--- src/rtl/fir_filter_mac_if.sv ---
// Sample, coefficient-load and status bundle between the sample source and
// fir_filter_mac. The master drives samples and coefficients; the filter is the slave.
interface fir_filter_mac_if #(
  parameter int DATA_W = 8,
  parameter int COEF_W = 12,
  parameter int TAPS   = 8
);
  localparam int ADDR_W = $clog2(TAPS);

  logic                     in_valid;
  logic [DATA_W-1:0]        filter_in;
  logic                     coef_we;
  logic [ADDR_W-1:0]        coef_addr;
  logic signed [COEF_W-1:0] coef_wdata;
  logic                     clr_ovr;
  logic [DATA_W-1:0]        filter_out;
  logic                     out_valid;
  logic                     busy;
  logic                     overrun;

  modport master (
    output in_valid, filter_in, coef_we, coef_addr, coef_wdata, clr_ovr,
    input  filter_out, out_valid, busy, overrun
  );

  modport slave (
    input  in_valid, filter_in, coef_we, coef_addr, coef_wdata, clr_ovr,
    output filter_out, out_valid, busy, overrun
  );
endinterface

--- src/rtl/fir_filter_mac.sv ---
// Low-pass FIR with one time-multiplexed signed MAC: one tap per clock, then a
// round-half-up / saturate step into an unsigned DATA_W output register.
module fir_filter_mac #(
  parameter int DATA_W = 8,
  parameter int COEF_W = 12,
  parameter int TAPS   = 8
) (
  input  logic           clk,
  input  logic           reset_n,
  fir_filter_mac_if.slave bus
);
  localparam int ADDR_W = $clog2(TAPS);
  localparam int FRAC   = COEF_W - 1;
  localparam int PROD_W = DATA_W + 1 + COEF_W;
  localparam int ACC_W  = DATA_W + COEF_W + $clog2(TAPS) + 1;
  localparam logic [ADDR_W-1:0] LAST = ADDR_W'(TAPS - 1);
  localparam logic signed [COEF_W-1:0] C_UNITY = {1'b0, {(COEF_W-1){1'b1}}};

  typedef enum logic [1:0] {IDLE, MAC, DONE} state_t;

  state_t                   state_q, state_d;
  logic [ADDR_W-1:0]        k_q, k_d;
  logic signed [ACC_W-1:0]  acc_q, acc_d;
  logic [DATA_W-1:0]        out_q, out_d;
  logic                     ovalid_q, ovalid_d;
  logic                     ovr_q;
  logic [DATA_W-1:0]        x_q [TAPS];
  logic signed [COEF_W-1:0] c_q [TAPS];

  logic signed [PROD_W-1:0] xs, cs, prod;
  logic                     accept, addr_ok;

  function automatic logic signed [ACC_W-1:0] round_frac(input logic signed [ACC_W-1:0] a);
    logic signed [ACC_W-1:0] half;
    half = '0;
    half[FRAC-1] = 1'b1;
    return (a + half) >>> FRAC;
  endfunction

  function automatic logic [DATA_W-1:0] sat_u(input logic signed [ACC_W-1:0] r);
    if (r[ACC_W-1])
      return '0;
    else if (|r[ACC_W-2:DATA_W])
      return '1;
    else
      return r[DATA_W-1:0];
  endfunction

  assign accept  = (state_q == IDLE) && bus.in_valid;
  assign addr_ok = ({1'b0, bus.coef_addr} < (ADDR_W+1)'(TAPS));

  // Samples are unsigned: zero-extend so the signed product keeps them positive.
  always_comb begin
    xs   = {{(COEF_W+1){1'b0}}, x_q[k_q]};
    cs   = {{(DATA_W+1){c_q[k_q][COEF_W-1]}}, c_q[k_q]};
    prod = xs * cs;
  end

  always_comb begin
    state_d  = state_q;
    k_d      = k_q;
    acc_d    = acc_q;
    out_d    = out_q;
    ovalid_d = 1'b0;
    case (state_q)
      IDLE: begin
        if (bus.in_valid) begin
          acc_d   = '0;
          k_d     = '0;
          state_d = MAC;
        end
      end
      MAC: begin
        acc_d = acc_q + {{(ACC_W-PROD_W){prod[PROD_W-1]}}, prod};
        k_d   = k_q + 1'b1;
        if (k_q == LAST)
          state_d = DONE;
      end
      DONE: begin
        out_d    = sat_u(round_frac(acc_q));
        ovalid_d = 1'b1;
        state_d  = IDLE;
      end
      default: state_d = IDLE;
    endcase
  end

  always_ff @(posedge clk or negedge reset_n) begin
    if (!reset_n) begin
      state_q  <= IDLE;
      k_q      <= '0;
      acc_q    <= '0;
      out_q    <= '0;
      ovalid_q <= 1'b0;
    end else begin
      state_q  <= state_d;
      k_q      <= k_d;
      acc_q    <= acc_d;
      out_q    <= out_d;
      ovalid_q <= ovalid_d;
    end
  end

  // Set wins over clear when a drop and clr_ovr coincide.
  always_ff @(posedge clk or negedge reset_n) begin
    if (!reset_n)
      ovr_q <= 1'b0;
    else if (bus.in_valid && (state_q != IDLE))
      ovr_q <= 1'b1;
    else if (bus.clr_ovr)
      ovr_q <= 1'b0;
  end

  always_ff @(posedge clk or negedge reset_n) begin
    if (!reset_n) begin
      for (int i = 0; i < TAPS; i++)
        x_q[i] <= '0;
    end else if (accept) begin
      x_q[0] <= bus.filter_in;
      for (int i = 1; i < TAPS; i++)
        x_q[i] <= x_q[i-1];
    end
  end

  // Writes are only taken in IDLE, so a running MAC never sees a coefficient change.
  always_ff @(posedge clk or negedge reset_n) begin
    if (!reset_n) begin
      for (int i = 0; i < TAPS; i++)
        c_q[i] <= (i == 0) ? C_UNITY : '0;
    end else if (bus.coef_we && (state_q == IDLE) && addr_ok) begin
      c_q[bus.coef_addr] <= bus.coef_wdata;
    end
  end

  assign bus.filter_out = out_q;
  assign bus.out_valid  = ovalid_q;
  assign bus.busy       = (state_q != IDLE);
  assign bus.overrun    = ovr_q;
endmodule
--- src/flat_wrapper.sv ---
// flat-port wrapper written by rule: the top's interface ports become plain ports
module fir_filter_mac_flat 
#(
  parameter int DATA_W = 8,
  parameter int COEF_W = 12,
  parameter int TAPS   = 8
)
  (clk, reset_n, bus_in_valid, bus_filter_in, bus_coef_we, bus_coef_addr, bus_coef_wdata, bus_clr_ovr, bus_filter_out, bus_out_valid, bus_busy, bus_overrun);
  fir_filter_mac_if #(.DATA_W(DATA_W), .COEF_W(COEF_W), .TAPS(TAPS)) bus_i ();
  input  logic clk;
  input  logic reset_n;
  input wire logic [$bits(bus_i.in_valid)-1:0] bus_in_valid;
  input wire logic [$bits(bus_i.filter_in)-1:0] bus_filter_in;
  input wire logic [$bits(bus_i.coef_we)-1:0] bus_coef_we;
  input wire logic [$bits(bus_i.coef_addr)-1:0] bus_coef_addr;
  input wire logic [$bits(bus_i.coef_wdata)-1:0] bus_coef_wdata;
  input wire logic [$bits(bus_i.clr_ovr)-1:0] bus_clr_ovr;
  output wire logic [$bits(bus_i.filter_out)-1:0] bus_filter_out;
  output wire logic [$bits(bus_i.out_valid)-1:0] bus_out_valid;
  output wire logic [$bits(bus_i.busy)-1:0] bus_busy;
  output wire logic [$bits(bus_i.overrun)-1:0] bus_overrun;
  assign bus_i.in_valid = bus_in_valid;
  assign bus_i.filter_in = bus_filter_in;
  assign bus_i.coef_we = bus_coef_we;
  assign bus_i.coef_addr = bus_coef_addr;
  assign bus_i.coef_wdata = bus_coef_wdata;
  assign bus_i.clr_ovr = bus_clr_ovr;
  assign bus_filter_out = bus_i.filter_out;
  assign bus_out_valid = bus_i.out_valid;
  assign bus_busy = bus_i.busy;
  assign bus_overrun = bus_i.overrun;
  fir_filter_mac #(.DATA_W(DATA_W), .COEF_W(COEF_W), .TAPS(TAPS)) u_core (.clk(clk), .reset_n(reset_n), .bus(bus_i));
endmodule
--- config.mk ---
export PLATFORM = asap7
export DESIGN_NAME = fir_filter_mac_flat
export DESIGN_NICKNAME = d
export VERILOG_FILES = /design/src/rtl/fir_filter_mac_if.sv /design/src/rtl/fir_filter_mac.sv /design/src/flat_wrapper.sv
export SDC_FILE = /design/constraint.sdc
export NUM_CORES = 1
export LEC_CHECK = 0
export ABC_AREA = 1
export BUFFER_PORTS_ARGS = -buffer_cell BUFx4_ASAP7_75t_R
export CAP_MARGIN = 40
export CORE_MARGIN = 1
export CORE_UTILIZATION = 64
export CORNER = TC
export CTS_CLUSTER_DIAMETER = 30
export DETAILED_ROUTE_END_ITERATION = 10
export PLACE_DENSITY = 0.94
export SLEW_MARGIN = 20
export SYNTH_ARGS = -nofsm -noshare
export SYNTH_HDL_FRONTEND = slang
export SYNTH_SLANG_ARGS = --single-unit
--- constraint.sdc ---
# times in ps, capacitances in fF
create_clock -name clk -period 1230 [get_ports clk]
set_input_delay 246 -clock clk [delete_from_list [all_inputs] [get_ports clk]]
set_output_delay 246 -clock clk [all_outputs]
set_load 5 [all_outputs]
### Yosys cells after proc, flatten, opt, wreduce, memory -nomap -nowiden

Index checks and enable logic that the tools add are counted.

* register bits: 199
* bits of input ports: 28
* word-level logic and storage cells: 68

* reductions and logical operators: 11
* eq/ne operators: 5
* bitwise operators: 2
* order comparisons: 3
* add/subtract/negate cells: 3
* multiplexer cells: 21
* multiply operators: 1

Operators with widths (count)
* $bwmux W96: 1
* $pmux W24 S2: 1
* $bmux W12 S3: 1
* $demux W12 S3: 1
* $mux W12: 3
* $mux W8: 4
* $add A24 B12 Y24 const B: 1
* $add A24 B24 Y24: 1
* $bmux W8 S3: 1
* $mux W24: 1
* $mul A9 B12 Y21: 1
* $ge A4 B4 Y1 const B: 2
* $not A3 Y4: 2
* $pmux W3 S2: 1
* $reduce_bool A2 Y1: 3
* $reduce_or A5 Y1: 1
* $logic_and A1 B1 Y1: 4
* $lt A4 B1 Y1 const B: 1
* $mux W2: 2
* $pmux W2 S2: 1
* $reduce_and A2 Y1: 2
* $add A3 B1 Y3 const B: 1
* $eq A3 B3 Y1 const B: 1
* $mux W1: 3
* other kinds (6): 6

### Depth between registers and ports, before layout

Gate-level depths: netlist (run 1).

* depth in word-level cells: 7
* mapped depth: 38
* depth with buffers taken out: 33

### Least setup slack after synthesis (run 1)

Ideal clock, no wire load.

* path kind: reg2reg
* start point: register u_core.k_q[0]
* end point: register u_core.acc_q[23]
* arrival: 1049.5 ps
* cell stages (with the launch flop): 36
* library setup time: 23.3 ps
* setup slack: 157.2 ps
* path through: DFFASRHQNx1 > BUFx12f > INVx8 > BUFx12f > BUFx3 > BUFx2 > AO21x1 > OA21x2 > OA21x2 > NOR2x1 > AO21x1 > BUFx2 > AND2x2 > FAx1 > INVx1 > FAx1 > INVx1 > OAI21x1 > INVx1 > FAx1 > INVx1 > XOR2x2 > NAND3x1 > OAI21x1 > XNOR2x2 > FAx1 > INVx1 > FAx1 > NOR3x1 > AOI21x1 > OAI21x1 > AOI21x1 > OAI21x1 > AOI21x1 > OAI21x1 > OAI21x1

* cells in the longest elaborated chain, start to end: 7

RTL lines
* start: declaration: line fir_filter_mac.sv:22 `logic [ADDR_W-1:0] k_q, k_d;`
* start signal: assignment: line fir_filter_mac.sv:97 `k_q <= k_d;`
* $not A3 Y4 (not written as such) (*): line fir_filter_mac.sv:54, fir_filter_mac.sv:55
* $bmux W8 S3 or $bmux W12 S3 (tied branches): line fir_filter_mac.sv:54, fir_filter_mac.sv:55
* $mux W8 (not written as such) or $mux W12 (tied branches) (2 in series): line fir_filter_mac.sv:54, fir_filter_mac.sv:55
* $mul A9 B12 Y21 (*): line fir_filter_mac.sv:56 `prod = xs * cs;`
* $add A24 B24 Y24 (*): line fir_filter_mac.sv:74 `acc_d = acc_q + {{(ACC_W-PROD_W){prod[PROD_W-1]}}, prod};`
* $pmux W24 S2 (*): line fir_filter_mac.sv:65 `case (state_q)`
* end signal: assignment: line fir_filter_mac.sv:92 `acc_q <= '0;`
* end signal: assignment: line fir_filter_mac.sv:98 `acc_q <= acc_d;`
* end: declaration: line fir_filter_mac.sv:23 `logic signed [ACC_W-1:0] acc_q, acc_d;`

Every way passes the cells marked *; elsewhere a longest branch is shown, timed or not. The select of a mux whose other input is x is not followed.
A chain may end at the register's enable or synchronous reset.

### Worst setup path in the final report (run 1)

Same ends and word-level chain as after synthesis.

==> summary.md, run 1 <==
| Metric | Value |
|---|---|
| Max-Cap Viols | 0 |
| Ant diodes | 0 |
| # IOs | 39 |
| Share of layout cells above drive strength 1 | ~17% |
| Initial DRC count | between 400 and 500 |
| Final setup violating endpoints | 0 |
| Synth warn | 1 |
| Global-route wire length before repair | 7410 um |
| Detail Route Antenna Nets | 0 |
| Simple-Gate Fraction of Synth Area | between 20% and 30% |
| CTS Hold Buffers Added | 0 |
| Sum Neg Setup Slack | 0 ps |
| Fin nets | 2168 |
| Core area | 369.6 um^2 |
| Slew @ Worst Pin | 245.1 ps |
| Post-CTS resize count | 0 |
| Worst path top cell family by delay | adder cells |
| Reg-to-Reg Start | u_core.k_q[0]$_DFFE_PN0P_ |
| Initial core utilization | roughly 65% |
| Postcts setup bufs | 0 |
| CTS Sinks | 199 |
| CTS tree | done |
| Adder-Cell Fraction of Synth Area | 6.486% |
| Crit path launch | u_core.k_q[0]$_DFFE_PN0P_ |
| Crit path buffers/inverters | 4 |
| Vias in the first global route | 15320 |
| Flops & latches, synth | around 200 |
| RSZ-0062 raised after global routing | false |
| Cell area after synthesis | 238.7 um^2 |
| CTS root buf | BUFx4 |
| Max frequency | around 860 MHz |
| Top_reg_cell synth | DFFASRHQNx1 |
| Largest net degree at the start of global routing | 99 |
| Input/output buffers | 38 |
| Cell depth of the worst setup path | 29 |
| Largest stage delay, worst path | ~140 ps |
| Unique cell type count in the Yosys netlist | 39 |
| Gr ovfl total | 0 |
| Clock transition at the registers of the reported paths | around 20 ps |
| Max-slew violation total from the final report | 0 |
| Worst path most repeated cell | AOI21x1 |
| Register area share after synthesis | 31.60% |
| Post-synth ARST share | 100.0% |
| Total Routing Usage GR | 12.25% |
| DRC | 0 |
| Critical Path Fanout Max | 98 |
| Drt total wl | 4434 um |
| Largest family of logic cells by synthesized area | compound AO/OA/AOI/OAI gates |
| Commonest cells in the netlist | NOR2x1, INVx1, AO21x1 |
| 1st-pass router iterations | 4 |
| GP Congestion | 0.5902 |
| Clock buffer depth | 2 |
| Filler cell count | 1649 |
| Clk_skew | 13.00 ps |
| Routed vias/inst | 7.265 |
| Most frequent cell after synthesis | NOR2x1 |
| Post-DP HPWL | 3327 um |
| Ranking of synthesized cells by area | DFFASRHQNx1, NOR2x1, AO21x1 |
| Die Area | 454.2 um^2 |
| TritonCTS Buffers | 17 |
| Layout area overhead | 7.439% |
| Worst-case reg-to-reg path depth | 29 |
| Startpoint types | register |
| DIE WIDTH | 21.31 um |
| Routed vias | 16150 |
| Worst path arrival time | between 1000 and 1500 ps |
| Status | complete, no violations |
| Avg Inst Size Synth | 0.1270 um^2 |
| CP Class | register to register |
| Detailed-route wire length per cell | 1.995 um |
| Die Ht | 21.31 um |
| Critical Path End | u_core.acc_q[23]$_DFFE_PN0P_ |
| Post-synthesis xor/xnor area fraction | 4.837% |
| Final period utilization | 94.85% |
| H-tree Lvls | 4 |
| Final hold vios | 0 |
| Reg-to-reg setup timing slack | ~63 ps |
| RR Endpoint | u_core.acc_q[23]$_DFFE_PN0P_ |
| Compound-Gate Fraction of Synth Area | 25.64% |
| Tmin final | approximately 1200 ps |
| Rows | 71 |
| Area leader, netlist | DFFASRHQNx1 |
| Worst rel slew slack | 23.40% |
| CP Capture Type | register |
| Clk Latency, worst-skew pair | around 100 ps |
| Worst Path Required | 1305 ps |
| Post-Synthesis Cells | 1880 |
| Post-synth top area share | 31.60% |
| Hold crit path type | register to register |
| Critical path's slowest cell | FAx1 |
[area by class of cell]
cell class              count  area, um^2  area share, %
inverters                 292       13.03          5.082
repair buffers             56       6.867          2.678
tie cells                 199       8.704          3.394
clock buffers              22       4.330          1.688
well taps                 142       4.141          1.614
multi-input cells        1303       141.6          55.23
flip-flops and latches    199       75.44          29.41
clock inverters            10       2.318         0.9039
[layout by cell type (no fill, tap or decap), types with 4 or more instances in the layout]
cell,synthesis,routed
XOR2x2,61,61
MAJx2,6,6
AND2x2,82,82
BUFx6f,8,4
OAI21x1,145,145
BUFx3,9,9
NAND3x1,9,9
TIEHIx1,1,199
INVx2,6,6
NAND2x2,16,16
XNOR2x2,11,11
AOI21x1,131,131
DFFASRHQNx1,199,199
NAND2x1,124,124
FAx1,72,72
BUFx10,0,20
OR2x2,13,13
OAI22x1,19,19
INVx1,283,283
BUFx4,0,38
NOR2x2,17,17
OA21x2,39,39
AO221x1,5,5
NOR2x1,284,284
AND3x1,22,22
AO21x1,217,217
AO32x1,13,13
[worst register-to-register path, delay by kind of cell, from the launching register on]
family | cells | stage delay [ps]
buffers and inverters | 4 | 117
AOI/OAI and AO/OA | 12 | 334
and+or+nand+nor | 8 | 213
adders and majority gates | 3 | 301
DFF | 1 | 87
xor gates and xnor gates | 2 | 98
[metal layers]
layer	wire [um]	vias up	global-route usage, %
M7	0	-	0
M6	1	0	0
M5	81	4	2.229
M3	2525	1079	28.18
M1	-	5997	-
M4	482	86	2.610
M2	1343	8985	26.21
[registers in the layout (all words and copies together) (netlist names)]
| register | flops |
|---|---|
| u_core.bus.filter_out | 8 |
| u_core.state_q | 2 |
| u_core.bus.out_valid | 1 |
| u_core.k_q | 3 |
| u_core.c_q | 96 |
| u_core.acc_q | 24 |
| u_core.x_q | 64 |
| u_core.bus.overrun | 1 |
[cell families (layout without fill, tap and decap cells)]
logic type,Yosys count,after routing
xor+xnor,72,72
fa+ha+maj,78,78
other cells,1,199
simple gates,577,577
buf+inv,377,380
flops,199,199
compound gates,576,576
[worst min-delay path by stage]
stage,from,end,slack (ps),cells past startpoint
global route,u_core.acc_q[8]$_DFFE_PN0P_,u_core.acc_q[8]$_DFFE_PN0P_,58,1
global placement,u_core.acc_q[2]$_DFFE_PN0P_,u_core.acc_q[2]$_DFFE_PN0P_,56,1
finish,u_core.acc_q[8]$_DFFE_PN0P_,u_core.acc_q[8]$_DFFE_PN0P_,57,1
floorplan,u_core.acc_q[7]$_DFFE_PN0P_,u_core.acc_q[7]$_DFFE_PN0P_,54,1
detailed placement,u_core.acc_q[8]$_DFFE_PN0P_,u_core.acc_q[8]$_DFFE_PN0P_,56,1
CTS,u_core.x_q[38]$_DFFE_PN0P_,u_core.x_q[30]$_DFFE_PN0P_,56,1
[stage by stage]
| step | cells | utilization [%] | setup WS (ps) | cell area (um^2) | hold WS, ps |
|---|---|---|---|---|---|
| global route | 2223 | 69.40 | 18.22 | 256.5 | 57.63 |
| finish | 2223 | 69.40 | 63.29 | 256.5 | 56.87 |
| floorplan | 2078 | - | 157.2 | 247.4 | 54.30 |
| detailed placement | 2188 | 67.40 | 67.61 | 249.1 | 56.11 |
| global placement | 2185 | 67.14 | 109.5 | 248.1 | 56.03 |
| CTS | 2220 | 69.20 | 74.24 | 255.7 | 56.03 |
Power of run 1 is not shown: default switching activity piles up to over one toggle a cycle in this logic, so the estimate is an artifact.
==> run 2: changes to the inputs <==
- CORE_MARGIN: 1 -> not set
- MAX_ROUTING_LAYER: not set -> M5
==> run 2 against run 1 <==
Compared with the run above: clock skew decreased by 5.0 ps; routed wire length decreased by 1.1%; worst setup slack got worse by 17 ps; first-iteration DRC count increased by 8.7%; via count decreased by 0.66%; critical path type unchanged.
==> summary.md, run 2 (synthesis gave the netlist of run 1 again) <==
| Metric | Value |
|---|---|
| Status | complete, no violations (unchanged) |
| Worst Path Required | 1301 ps (was 1305 ps) |
| CTS Sinks | 199 (unchanged) |
| Fin nets | 2170 (was 2168) |
| Slew @ Worst Pin | 242.2 ps (was 245.1 ps) |
| Layout area overhead | 7.494% (was 7.439%) |
| CTS root buf | BUFx4 (unchanged) |
| Largest net degree at the start of global routing | 99 (unchanged) |
| Most flops, register | u_core.c_q (unchanged) |
| DIE WIDTH | 21.31 um (unchanged) |
| Clock transition at the registers of the reported paths | 22 ps (was 20 ps) |
| Detailed-route wire length per cell | 1.971 um (was 1.995 um) |
| Routed vias | 16040 (was 16150) |
| Vias in the first global route | 15380 (was 15320) |
| Post-CTS resize count | 0 (unchanged) |
| DRC | 0 (unchanged) |
| Post-DP HPWL | 3298 um (was 3327 um) |
| Detail Route Antenna Nets | 0 (unchanged) |
| RSZ-0062 raised after global routing | false (unchanged) |
| Final setup violating endpoints | 0 (unchanged) |
| Initial core utilization | 64.60% (unchanged) |
| Largest register FFs | 96 (unchanged) |
| Clk_skew | 7.974 ps (was 13.00 ps) |
| Reg-to-Reg Start | u_core.k_q[0]$_DFFE_PN0P_ (unchanged) |
| H-tree Lvls | 4 (unchanged) |
| Critical Path Fanout Max | 98 (unchanged) |
| Critical path's slowest cell | FAx1 (unchanged) |
| Max-slew violation total from the final report | 0 (unchanged) |
| Input/output buffers | 38 (unchanged) |
| Core area | 369.6 um^2 (unchanged) |
| CP Capture Type | register (unchanged) |
| Max-Cap Viols | 0 (unchanged) |
| Hold crit path type | register to register (unchanged) |
| CTS tree | done (unchanged) |
| Startpoint types | register (unchanged) |
| Initial DRC count | 436 (was 401) |
| Sum Neg Setup Slack | 0 ps (unchanged) |
| Area of the multi-input gates | 141.6 um^2 (unchanged) |
| Most frequent cells in the layout | NOR2x1, INVx1, AO21x1 (unchanged) |
| Hold_sp | u_core.acc_q[3]$_DFFE_PN0P_ (was u_core.acc_q[8]$_DFFE_PN0P_) |
| Clk Latency, worst-skew pair | 92 ps (was 97 ps) |
| Routed vias/inst | 7.211 (was 7.265) |
| Reg area | 75.44 um^2 (unchanged) |
| # IOs | 39 (unchanged) |
| Postcts setup bufs | 0 (unchanged) |
| Rows | 71 (unchanged) |
| Clock buffer depth | 2 (unchanged) |
| Drt total wl | 4386 um (was 4434 um) |
| Worst rel slew slack | 24.30% (was 23.40%) |
| Die Ht | 21.31 um (unchanged) |
| Worst path arrival time | 1254 ps (was 1242 ps) |
| Worst path most repeated cell | AOI21x1 (unchanged) |
| Die Area | 454.2 um^2 (unchanged) |
| Global-route wire length before repair | 7354 um (was 7410 um) |
| CTS Hold Buffers Added | 0 (unchanged) |
| Max frequency | 844.9 MHz (was 857.1 MHz) |
| Ant diodes | 0 (unchanged) |
| Final period utilization | 96.22% (was 94.85%) |
| Tmin final | 1184 ps (was 1167 ps) |
| Core Util, Final | 69.44% (was 69.40%) |
| 1st-pass router iterations | 4 (unchanged) |
| Final Hold Slack | 56.29 ps (was 56.87 ps) |
| Gr ovfl total | 0 (unchanged) |
| Crit path launch | u_core.k_q[0]$_DFFE_PN0P_ (unchanged) |
| Filler cell count | 1567 (was 1649) |
| Most common cell after layout, fill and taps aside | NOR2x1 (unchanged) |
| Share of layout cells above drive strength 1 | 16.61% (was 16.53%) |
| Largest stage delay, worst path | 135 ps (was 136 ps) |
| TritonCTS Buffers | 17 (unchanged) |
| Biggest regs | u_core.c_q (96), u_core.x_q (64), u_core.acc_q (24) (unchanged) |
| Total Routing Usage GR | 15.82% (was 12.25%) |
| Final hold vios | 0 (unchanged) |
| CP Class | register to register (unchanged) |
| GP Congestion | 0.6511 (was 0.5902) |
run 2: critical path: cells and delay by family (launching register included):
kind                     cells  cell delay [ps]
buffers and inverters        4              119
adder cells (fa/ha/maj)      3              299
AND/OR/NAND/NOR              8              212
flip-flops                   1               87
AO/OA/AOI/OAI               12              287
XOR/XNOR                     2               98
run 2: path summary, 6_finish.rpt:
check	cells past startpoint	end	slack, ps
max	29	u_core.acc_q[23]$_DFFE_PN0P_	46
min	1	u_core.acc_q[3]$_DFFE_PN0P_	56
max reg2reg	29	u_core.acc_q[23]$_DFFE_PN0P_	46
min reg2reg	1	u_core.acc_q[3]$_DFFE_PN0P_	56
max in group asynchronous	4	u_core.c_q[91]$_DFFE_PN1P_	821
min in group asynchronous	1	u_core.bus.out_valid$_DFF_PN0_	163
run 2: final cells by class:
cell class	count	share of cell area, %
inverters	292	5.080
well taps	142	1.614
repair buffers	58	2.835
multi-input cells	1303	55.20
clock buffers	19	1.420
clock inverters	13	1.063
flip-flops and latches	199	29.40
tie cells	199	3.392
run 2: routing by layer:
metal / wire length [um] / up-vias / global-route usage (%)
M7: 0 / - / -
M6: 0 / 0 / -
M1: - / 6000 / -
M3: 2480 / 995 / 27.64
M2: 1382 / 8984 / 26.43
M4: 447 / 65 / 2.430
M5: 75 / 0 / 2.176
run 2: per-stage QoR:
| stage | std cells | cell area (um^2) | setup slack [ps] |
|---|---|---|---|
| 4_1_cts | 2221 | 255.6 | 77.49 |
| 3_5_place_dp | 2189 | 249.2 | 76.99 |
| 6_report | 2225 | 256.6 | 46.49 |
| 3_3_place_gp | 2186 | 248.2 | 108.9 |
| 2_1_floorplan | 2078 | 247.4 | 157.2 |
| 5_1_grt | 2225 | 256.6 | 16.07 |
Power of run 2 is left out for the same reason.
